==> src/rtl/vec_alu_sched.sv <==
// vec_alu_sched: round-robin two-requester sequencer for the shared vector ALU
// Registers one operation onto the ALU, waits out its latency, then returns the captured result.
module vec_alu_sched #(
    parameter int WIDTH_V = 128,
    parameter int bits_index = 8,
    parameter int MUL_LAT = 2,
    localparam int NL = WIDTH_V / bits_index
) (
    input  logic                    clk,
    input  logic                    rst,
    input  logic [1:0]              req_valid,
    output logic [1:0]              req_ready,
    input  logic [2*WIDTH_V-1:0]    req_a,
    input  logic [2*WIDTH_V-1:0]    req_b,
    input  logic [2*bits_index-1:0] req_c,
    input  logic [5:0]              req_op,
    output logic [WIDTH_V-1:0]      alu_a,
    output logic [WIDTH_V-1:0]      alu_b,
    output logic [bits_index-1:0]   alu_c,
    output logic [2:0]              alu_op,
    input  logic [WIDTH_V-1:0]      alu_result,
    input  logic [NL*4-1:0]         alu_flags,
    output logic                    rsp_valid,
    input  logic                    rsp_ready,
    output logic                    rsp_id,
    output logic [WIDTH_V-1:0]      rsp_result,
    output logic [NL*4-1:0]         rsp_flags,
    output logic                    rsp_err
);
    localparam logic [1:0] IDLE = 2'd0;
    localparam logic [1:0] EXEC = 2'd1;
    localparam logic [1:0] DONE = 2'd2;
    localparam int CW = MUL_LAT > 1 ? $clog2(MUL_LAT) : 1;

    logic [1:0]    state;
    logic          ptr;
    logic          ill;
    logic [CW-1:0] cnt;
    logic          gnt;
    logic          hs;
    logic          legal;
    logic [2:0]    op_g;

    always_comb begin
        gnt = req_valid[ptr] ? ptr : ~ptr;
        req_ready = (state == IDLE && !rst) ? (req_valid & (gnt ? 2'b10 : 2'b01)) : 2'b00;
        hs = |req_ready;
        op_g = gnt ? req_op[5:3] : req_op[2:0];
        legal = op_g == 3'b000 || op_g == 3'b001 || op_g == 3'b010 || op_g == 3'b111;
    end

    assign rsp_valid = state == DONE;

    always_ff @(posedge clk) begin
        if (rst) begin
            state      <= IDLE;
            ptr        <= 1'b0;
            ill        <= 1'b0;
            cnt        <= '0;
            alu_a      <= '0;
            alu_b      <= '0;
            alu_c      <= '0;
            alu_op     <= 3'b010;
            rsp_id     <= 1'b0;
            rsp_result <= '0;
            rsp_flags  <= '0;
            rsp_err    <= 1'b0;
        end else if (state == IDLE) begin
            if (hs) begin
                alu_a  <= gnt ? req_a[2*WIDTH_V-1:WIDTH_V] : req_a[WIDTH_V-1:0];
                alu_b  <= gnt ? req_b[2*WIDTH_V-1:WIDTH_V] : req_b[WIDTH_V-1:0];
                alu_c  <= gnt ? req_c[2*bits_index-1:bits_index] : req_c[bits_index-1:0];
                // illegal opcodes run as a harmless add and are discarded at capture
                alu_op <= legal ? op_g : 3'b010;
                ill    <= ~legal;
                cnt    <= (legal && op_g == 3'b000) ? CW'(MUL_LAT - 1) : '0;
                rsp_id <= gnt;
                ptr    <= ~gnt;
                state  <= EXEC;
            end
        end else if (state == EXEC) begin
            if (cnt == '0) begin
                rsp_result <= ill ? '0 : alu_result;
                rsp_flags  <= ill ? '0 : alu_flags;
                rsp_err    <= ill;
                state      <= DONE;
            end else begin
                cnt <= cnt - 1'b1;
            end
        end else if (rsp_ready) begin
            state <= IDLE;
        end
    end
endmodule

==> config.mk <==
export PLATFORM = asap7
export DESIGN_NAME = vec_alu_sched
export DESIGN_NICKNAME = d
export VERILOG_FILES = /design/src/rtl/vec_alu_sched.sv
export SDC_FILE = /design/constraint.sdc
export NUM_CORES = 1
export LEC_CHECK = 0
export BUFFER_PORTS_ARGS = -buffer_cell BUFx2_ASAP7_75t_R
export CAP_MARGIN = 5
export CORE_AREA = 2.5 2.5 38.6 38.8
export CORNER = BC
export CTS_CLUSTER_DIAMETER = 10
export DETAILED_ROUTE_END_ITERATION = 6
export DIE_AREA = 0 0 41.1 41.3
export PLACE_DENSITY = 0.54
export SYNTH_ARGS = -nofsm -noshare
export SYNTH_HDL_FRONTEND = slang
export SYNTH_SLANG_ARGS = --single-unit
==> constraint.sdc <==
# times in ps, capacitances in fF
create_clock -name clk -period 240 [get_ports clk]
set_clock_uncertainty 20 [all_clocks]
set_input_delay 12 -clock clk [delete_from_list [all_inputs] [get_ports clk]]
set_output_delay 12 -clock clk [all_outputs]
set_load 10 [all_outputs]
==> impl_metrics.csv, run 1 <==
group,metric,value,unit
routing,wire_per_inst,3.11,um
cells_and_area,drive_gt1_frac,0.733,
routing,drt_pre_antenna_iters,5,
placement,numPlacedInstances,3747,
die,die_y,41.3,um
critical_path,critPathArrivalTime,308,ps
critical_path,cp_max_fo,11,
sta,min_period_over_period,1.08,
critical_path,cpLargestDelayFamily,"buffers and inverters",
routing,routed_wl,17.3,mm
critical_path,reg2reg_from,"state[0]$_SDFFE_PP0P_",
critical_path,slowest_delay,40,ps
min_path,min_path_cells,3,
global_route,first_global_vias,28380,
die,coreArea,1290,um2
critical_path,worst_path_max_delay_cell,"DFFHQNx1",
routing,vias,36989,
synth,syn-num-nets,3057,
outcome,status,"finished, violations left",
clock_network,max-clock-path-buffers,3,
cells_and_area,layout_common_cells,"BUFx2 (2890), INVx1 (483), DFFHQNx1 (465)",
global_route,grt.total_usage,0.106,
placement,place_congestion,0.613,
pwr,vdd_ir_drop_max,8490,uV
clock_network,cts_tree,"done",
synth,yosysTopAreaCell,"DFFHQNx1",
clock_network,insertion_delay,75,ps
placement,numPortBuffers,1194,
die,chipWidth,41.1,um
synth,ys_seq_area_frac,0.440,
clock_network,cts_buffers,36,
routing,drt_iter0_drc,803,
critical_path,startpoint_type,"flop",
sta,rsz0062_at_grt,"true",
cells_and_area,syn_to_final_growth,79.7,%
sta,worst_slack,-19.2,ps
global_route,grt_max_degree,78,
pwr,clock_power_share,0.294,
min_path,hold_path_startpoint,"req_a[103]",
critical_path,crit_top_cell,"BUFx6f",
critical_path,worst-path-buf-inv,6,
critical_path,ff2ff_setup_slack,-19,ps
routing,drc,0,
clock_network,clkSlewWorstSetupHoldPaths,14,ps
pwr,p_sw_frac,0.348,
synth,ys_top_cells_by_area,"DFFHQNx1 (44%), AO222x2 (14%), INVx1 (6.9%), OA21x2 (6.5%), AND3x1 (5.6%)",
sta,hold_viol_final,371,
clock_network,h-tree-depth,2,
cells_and_area,final_nets,5940,
critical_path,r2r_cells,10,
critical_path,required,289,ps
critical_path,critPathKind,"flop to flop",
critical_path,crit_path_end_kind,"flop",
placement,hpwl,12.8,mm
min_path,min_delay_worst_endpoint,"alu_a[103]$_SDFFE_PP0P_",
global_route,grt_pass1_wl,21.1,mm
synth,yosysWarnings,1,
cells_and_area,final_common_cell,"BUFx2",
pwr,leakage,363,nW
die,die_area,1700,um2
sta,drv_slew,0,
global_route,overflow,0,
synth,netlist_instances,2326,
sta,period_needed,259,ps
pwr,p_switching,3.63,mW
cells_and_area,fill_cells,5774,
routing,ant_nets,0,
synth,syn_area_per_cell,0.133,um2
min_path,hp-class,"input pin to flop",
pwr,p_int,6.80,mW
sta,slew_headroom,0.455,
routing,avgViaCountPerCell,6.64,
outcome,violations,"negative hold slack, negative setup slack",
pwr,finalPower,10.4,mW
die,boundaryPins,1195,
synth,synth.top_cell.area_share,0.440,
cells_and_area,instances_no_fill,5568,
critical_path,path_cells,"AND3x4, OA211x2, BUFx6f, BUFx3, BUFx6f, BUFx6f, BUFx12f, BUFx12f, AO222x2, AND2x4",
clock_network,cts_root_buf,"BUFx8",
sta,setup_violations,223,
die,rows,133,
pwr,power_frac_seq,0.333,
job,cap_viol_max_count,0,
synth,ys_ff_latch,466,
critical_path,r2r-end,"alu_c[1]$_SDFFE_PP0P_",
sta,clock.fmax,3860,MHz
pwr,combPwrFrac,0.372,
sta,holdWs,-53.4,ps
sta,worst_pin_slew,174,ps
cells_and_area,diodes,0,
clock_network,cts.sinks,466,
synth,syn_area,309,um2
die,start_util,0.239,
pwr,power_density,18800,nW/um2
synth,synthDistinctLibCells,23,
[area by class of cell]
cell class	count	area (um2)	share of cell area
clock inverters	20	4.55	0.00820
clock buffers	44	13.3	0.0239
inverters	485	21.3	0.0383
multi-input cells	1170	135	0.243
well taps	333	9.71	0.0175
repair buffers	3050	235	0.424
flip-flops and latches	466	136	0.245
[sequential cells by signal, summed over array words and instances, names as in the netlist, 2 cells and up]
| register | cells |
|---|---|
| rsp_flags | 64 |
| alu_op | 3 |
| alu_b | 128 |
| alu_c | 8 |
| rsp_result | 128 |
| state | 2 |
| alu_a | 128 |
[metal layers]
metal,GRT usage,vias up,share of wire,routed length [um]
M6,0.000107,0,0,0
M7,0,-,0,0
M1,-,13558,-,-
M3,0.184,3565,0.43,7500
M2,0.193,18845,0.30,5130
M4,0.0802,1011,0.17,2910
M5,0.0724,10,0.10,1770
[logic make-up (layout without fill, tap and decap cells)]
group / Yosys count / count (layout) / share of synthesized area
flip-flops: 466 / 466 / 0.440
AO/OA/AOI/OAI: 495 / 495 / 0.228
AND/OR/NAND/NOR: 673 / 673 / 0.207
buffers and inverters: 690 / 3599 / 0.124
XOR/XNOR: 2 / 2 / 0.00104
[cell usage after synthesis, drive strengths merged]
master    n
OR4       1
DFFHQN  466
INV     485
AND4      2
OAI21     3
AND2    249
AOI211   19
AO32      1
NAND2    25
OR3       3
XNOR2     2
OA21    195
AND3    197
NOR2    196
OA211    23
AO222   245
AOI21     6
BUF     205
AO21      3
[power groups by stage]
stage | clock, mW | sequential [mW] | combinational [mW]
after floorplan | 0 | 3.55 | 2.27
after global placement | 0 | 3.57 | 3.05
after detailed placement | 0 | 3.57 | 3.05
after CTS | 3.09 | 3.48 | 3.39
after global routing | 3.18 | 3.48 | 3.99
final | 3.07 | 3.48 | 3.88
[through the flow]
stage	area (um2)	utilization	hold WS (ps)	worst slack, ps	setup TNS [ps]
5_1_grt	555	0.429	-60.8	-30.4	-4743
6_report	555	0.429	-53.4	-19.2	-2021
4_1_cts	477	0.369	-66.5	-26.7	-1436
3_3_place_gp	400	0.309	15.9	8.89	0
3_5_place_dp	400	0.309	15.9	8.47	0
2_1_floorplan	309	-	-2.38	22.9	0
[worst max path at each step]
| stage | to | depth (start not counted) | from | slack, ps |
|---|---|---|---|---|
| after floorplan | alu_a[63]$_SDFFE_PP0P_ | 6 | state[1]$_SDFFE_PP0P_ | 23 |
| after detailed placement | alu_a[64]$_SDFFE_PP0P_ | 6 | state[0]$_SDFFE_PP0P_ | 8 |
| after global routing | req_ready[1] | 5 | state[0]$_SDFFE_PP0P_ | -30 |
| after CTS | req_ready[1] | 5 | state[0]$_SDFFE_PP0P_ | -27 |
| final | alu_c[1]$_SDFFE_PP0P_ | 10 | state[0]$_SDFFE_PP0P_ | -19 |
| after global placement | alu_a[59]$_SDFFE_PP0P_ | 6 | state[0]$_SDFFE_PP0P_ | 9 |
[worst reg2reg max path: stages (launching register included)]
cell and delay [ps]:
DFFHQNx1 40, AND3x4 24, OA211x2 32, BUFx6f 20
BUFx3 14, BUFx6f 12, BUFx6f 12, BUFx12f 15
BUFx12f 17, AO222x2 36, AND2x4 14
[what timing repair did]
item	CTS	global route
gates cloned	2	24
hold buffers	766	930
pin swaps	7	52
gates resized for setup	40	105
setup buffers	14	24
hold endpoints to repair	463	463
endpoints found under the setup margin	2	261
Power figures use the tool's default switching activity.
==> run 2, diff against run 1 <==
--- a/config.mk
+++ b/config.mk
@@ -13,5 +13,5 @@
 export DETAILED_ROUTE_END_ITERATION = 6
 export DIE_AREA = 0 0 41.1 41.3
-export PLACE_DENSITY = 0.54
+export PLACE_DENSITY = 0.59
 export SYNTH_ARGS = -nofsm -noshare
 export SYNTH_HDL_FRONTEND = slang
==> constraint.sdc (replaced) <==
# times in ps, capacitances in fF
create_clock -name clk -period 330 [get_ports clk]
set_clock_uncertainty 20 [all_clocks]
set_input_delay 49.5 -clock clk [delete_from_list [all_inputs] [get_ports clk]]
set_output_delay 49.5 -clock clk [all_outputs]
set_load 10 [all_outputs]
==> run 2 against run 1 <==
Effect of this change:
- the flow now finishes without violations
- worst hold slack gained 58 ps
- die area is the same
- first-iteration DRC count increased by 4.0%
- maximum frequency down 21%
- register-to-register slack better by 23 ps
- power is 28% lower
- sequential cell count unchanged
- largest power group unchanged
==> impl_metrics.csv, run 2 (synthesis results as in run 1) <==
group,metric,value,unit
critical_path,critPathKind,"flop to flop",
pwr,power_frac_seq,0.338,
cells_and_area,fill_cells,5829,
sta,period_needed,327,ps
clock_network,insertion_delay,72,ps
die,rows,133,
clock_network,cts_buffers,35,
pwr,clock_power_share,0.288,
global_route,grt_max_degree,114,
clock_network,h-tree-depth,2,
pwr,combPwrFrac,0.374,
sta,worst_pin_slew,260,ps
clock_network,cts_tree,"done",
global_route,grt.total_usage,0.104,
die,die_area,1700,um2
cells_and_area,layout_common_cells,"BUFx2 (2813), INVx1 (484), DFFHQNx1 (465)",
global_route,grt_pass1_wl,20.6,mm
sta,clock.fmax,3060,MHz
sta,hold_viol_final,0,
global_route,first_global_vias,28172,
outcome,status,"finished, final reports clean",
min_path,hp-class,"input pin to flop",
placement,hpwl,12.4,mm
routing,drt_iter0_drc,835,
job,cap_viol_max_count,0,
clock_network,max-clock-path-buffers,3,
clock_network,postCtsSetupBuffers,0,
pwr,vdd_ir_drop_max,5830,uV
die,die_y,41.3,um
sta,tns,0,ps
routing,vias,35774,
placement,numPortBuffers,1194,
routing,wire_per_inst,3.02,um
routing,avgViaCountPerCell,6.63,
critical_path,required,378,ps
routing,drt_pre_antenna_iters,4,
critical_path,crit_path_end_kind,"flop",
cells_and_area,diodes,0,
clock_network,hold_buffers,758,
global_route,overflow,0,
cells_and_area,reg_top3,"alu_a (128), alu_b (128), rsp_result (128)",
cells_and_area,final_nets,5768,
placement,dpl_cell_area,396,um2
pwr,p_switching,2.60,mW
placement,place_congestion,0.613,
routing,routed_wl,16.3,mm
pwr,power_density,14100,nW/um2
clock_network,cts.sinks,466,
routing,ant_nets,0,
sta,slew_headroom,0.186,
clock_network,cts_root_buf,"BUFx8",
sta,drv_slew,0,
die,start_util,0.239,
cells_and_area,final_common_cell,"BUFx2",
die,coreArea,1290,um2
critical_path,critPathArrivalTime,374,ps
cells_and_area,postLayoutCellArea,531,um2
pwr,p_sw_frac,0.348,
routing,dr_wl_m3,6.95,mm
sta,min_period_over_period,0.990,
sta,setup_violations,0,
critical_path,cp_max_fo,64,
critical_path,startpoint_type,"flop",
routing,wl_m2,4.74,mm
clock_network,clkSlewWorstSetupHoldPaths,13,ps
routing,drc,0,
die,chipWidth,41.1,um
pwr,leakage,346,nW
cells_and_area,syn_to_final_growth,72.1,%
pwr,p_int,4.89,mW
clock_network,ctsResizeCount,0,
die,boundaryPins,1195,
sta,rsz0062_at_grt,"false",
routing,wl_m4,2.72,mm
cells_and_area,drive_gt1_frac,0.723,
[run 2: cell count changes in the layout (fill, tap and decap cells not counted), sizes merged]
| cell | change |
|---|---|
| INV | -5 |
| CKINVDC | +1 |
| BUF | -172 |
[run 2: layout make-up]
type	count	area, um2	share of cell area
Clock buffer	43	12.8	0.0241
Multi-Input combinational cell	1170	135	0.254
Clock inverter	16	4.51	0.00848
Timing Repair Buffer	2879	212	0.400
Tap cell	333	9.71	0.0183
Sequential cell	466	136	0.256
Inverter	485	21.2	0.0400
[run 2: worst paths after layout]
| check | startpoint | end | slack, ps | cells after the start |
|---|---|---|---|---|
| min reg2reg | rsp_err$_SDFFE_PP0P_ | rsp_err$_SDFFE_PP0P_ | 32 | 2 |
| min | req_valid[0] | ill$_SDFFE_PP0P_ | 4 | 4 |
| max | state[1]$_SDFFE_PP0P_ | alu_c[6]$_SDFFE_PP0P_ | 3 | 8 |
| max reg2reg | state[1]$_SDFFE_PP0P_ | alu_c[6]$_SDFFE_PP0P_ | 3 | 8 |
[run 2: power groups by stage]
stage          combinational, mW  sequential (mW)  clock, mW
3_3_place_gp                2.18             2.60          0
4_1_cts                     2.45             2.53       2.17
5_1_grt                     2.88             2.54       2.24
2_1_floorplan               1.65             2.58          0
6_report                    2.80             2.53       2.16
3_5_place_dp                2.18             2.60          0
[run 2: worst max-delay path, cell delays in order, from the launching register on]
cell and delay (ps):
DFFHQNx1 55, AND3x2 25, OA211x2 35, BUFx3 19, BUFx6f 20, AO222x2 54
BUFx2 16, AND2x4 12, BUFx2 14
[run 2: layer usage]
| layer | vias to the layer above | GRT usage |
|---|---|---|
| M7 | - | 0 |
| M6 | 4 | 0.000534 |
| M5 | 10 | 0.0755 |
| M4 | 1019 | 0.0767 |
| M3 | 3338 | 0.179 |
| M2 | 18193 | 0.186 |
| M1 | 13210 | - |
[run 2: through the flow]
| stage | setup WS, ps | cells | hold WS, ps | util | total power [mW] |
|---|---|---|---|---|---|
| CTS | 11.9 | 4532 | -23.7 | 0.362 | 7.15 |
| floorplan | 106 | 2326 | 19.0 | - | 4.23 |
| finish | 3.33 | 5392 | 4.30 | 0.411 | 7.49 |
| global placement | 52.3 | 3715 | 20.2 | 0.306 | 4.78 |
| global route | 9.10 | 5392 | -0.639 | 0.411 | 7.66 |
| detailed placement | 50.0 | 3715 | 20.0 | 0.306 | 4.78 |
==> run 3, diff against run 2 <==
PLACE_DENSITY = 0.5   (was 0.59)
SLEW_MARGIN = 10   (was unset)
==> run 3 against run 2 <==
Effect of this change:
- the flow now finishes with violations (negative hold slack)
- wire length grew 1.6%
- critical path type unchanged
- worst hold slack lost 16 ps
- first-iteration DRC count shrank 19%
- design area grew 1.2%
- sequential cell count is the same
- utilization grew 0.51 points
- sequential power is essentially flat
- die area is the same
- non-clock buffer count grew 55
- final cell count grew 1.1%
- register-to-register slack gained 13 ps
- count of clock-buffer cells in the layout grew 2
==> impl_metrics.csv, run 3 (synthesis results as in run 1) <==
group,metric,value,unit
critical_path,startpoint_type,"flop",
routing,wl_m4,2.73,mm
cells_and_area,syn_to_final_growth,74.2,%
clock_network,max-clock-path-buffers,3,
outcome,status,"finished, violations left",
critical_path,critPathKind,"flop to flop",
critical_path,required,381,ps
sta,rsz0062_at_grt,"false",
critical_path,cp_max_fo,61,
sta,period_needed,314,ps
cells_and_area,layout_common_cells,"BUFx2 (2863), INVx1 (484), DFFHQNx1 (464)",
clock_network,postCtsSetupBuffers,0,
clock_network,cts_tree,"done",
routing,drt_iter0_drc,678,
sta,min_period_over_period,0.952,
cells_and_area,final_nets,5824,
sta,slew_headroom,0.327,
placement,place_congestion,0.624,
clock_network,h-tree-depth,2,
pwr,leakage,352,nW
routing,vias,35567,
cells_and_area,fin_util,0.416,
sta,holdWs,-11.6,ps
pwr,power_density,14100,nW/um2
clock_network,clkSlewWorstSetupHoldPaths,14,ps
sta,hold_viol_final,10,
cells_and_area,final_common_cell,"BUFx2",
sta,worst_pin_slew,215,ps
cells_and_area,multi_input_area,135,um2
routing,wl_m2,4.96,mm
die,chipWidth,41.1,um
cells_and_area,postLayoutCellArea,538,um2
cells_and_area,ff_latch_area,136,um2
global_route,grt_pass1_wl,21.0,mm
sta,clock.fmax,3180,MHz
routing,wire_per_inst,3.04,um
sta,setup_violations,0,
cells_and_area,drive_gt1_frac,0.726,
sta,drv_slew,0,
die,die_area,1700,um2
placement,dpl_cell_area,398,um2
job,cap_viol_max_count,0,
clock_network,insertion_delay,78,ps
cells_and_area,reg_top3,"alu_a (128), alu_b (128), rsp_result (128)",
clock_network,cts.sinks,466,
routing,routed_wl,16.6,mm
critical_path,crit_path_end_kind,"flop",
die,coreArea,1290,um2
clock_network,cts_root_buf,"BUFx8",
global_route,first_global_vias,27535,
die,die_y,41.3,um
placement,hpwl,12.9,mm
die,boundaryPins,1195,
routing,dr_wl_m3,7.06,mm
global_route,grt.total_usage,0.107,
cells_and_area,fill_cells,6545,
global_route,overflow,0,
critical_path,critPathArrivalTime,365,ps
cells_and_area,diodes,0,
placement,numPortBuffers,1194,
clock_network,cts_buffers,36,
outcome,violations,"negative hold slack",
min_path,hp-class,"input pin to flop",
routing,drt_pre_antenna_iters,4,
die,start_util,0.239,
pwr,finalPower,7.59,mW
routing,avgViaCountPerCell,6.52,
pwr,vdd_ir_drop_max,5590,uV
sta,tns,0,ps
die,rows,133,
routing,ant_nets,0,
routing,drc,0,
global_route,grt_max_degree,92,
run 3: changes by cell type in the layout (fill, tap and decap cells not counted), sizes merged:
cell,change
CKINVDC,-3
BUF,+57
INV,+6
run 3: worst paths after layout:
check                             start                      to  slack [ps]  cells past startpoint
setup reg to reg  state[1]$_SDFFE_PP0P_  alu_a[30]$_SDFFE_PP0P_          16                      7
hold / removal                req_a[35]  alu_a[35]$_SDFFE_PP0P_         -12                      3
hold reg to reg    rsp_err$_SDFFE_PP0P_    rsp_err$_SDFFE_PP0P_          32                      2
setup / recovery  state[1]$_SDFFE_PP0P_  alu_a[30]$_SDFFE_PP0P_          16                      7
run 3: cell type report:
cell class,count,area share
timing repair buffer,2934,0.407
sequential,466,0.253
multi-input combinational,1170,0.250
inverter,485,0.0395
clock buffer,45,0.0251
tap,333,0.0181
clock inverter,19,0.00724
run 3: per-layer routing:
metal	global-route usage	vias up	share of wire
M7	0	-	0
M6	0	0	0
M5	0.0754	4	0.11
M4	0.0873	958	0.16
M3	0.185	2994	0.43
M2	0.185	18285	0.30
M1	-	13326	-
run 3: worst max-delay path: stages (launching register included):
cell,delay (ps)
DFFHQNx2,53
AND3x2,31
OAI21x1,18
BUFx3,21
BUFx6f,17
AO222x2,62
BUFx2,15
AND2x2,13
run 3: metrics by stage:
stage	instances	setup slack [ps]	hold WS, ps
floorplan	2326	106	19.0
global placement	3718	37.2	20.3
detailed placement	3718	28.7	20.3
CTS	4539	2.93	-29.8
global route	5452	3.34	-21.3
finish	5452	16.0	-11.6
run 3: power by group:
group          switching, mW  leakage, nW  internal (mW)
clock network           1.00         15.9           1.23
logic                   1.50          260           1.32
registers              0.102         76.3           2.43
run 3: what timing repair did:
action | in CTS | in global routing
resized for setup | 1 | 0
endpoints found under the setup margin | 1 | 0
hold buffers | 757 | 910
endpoints found under the hold margin | 464 | 254
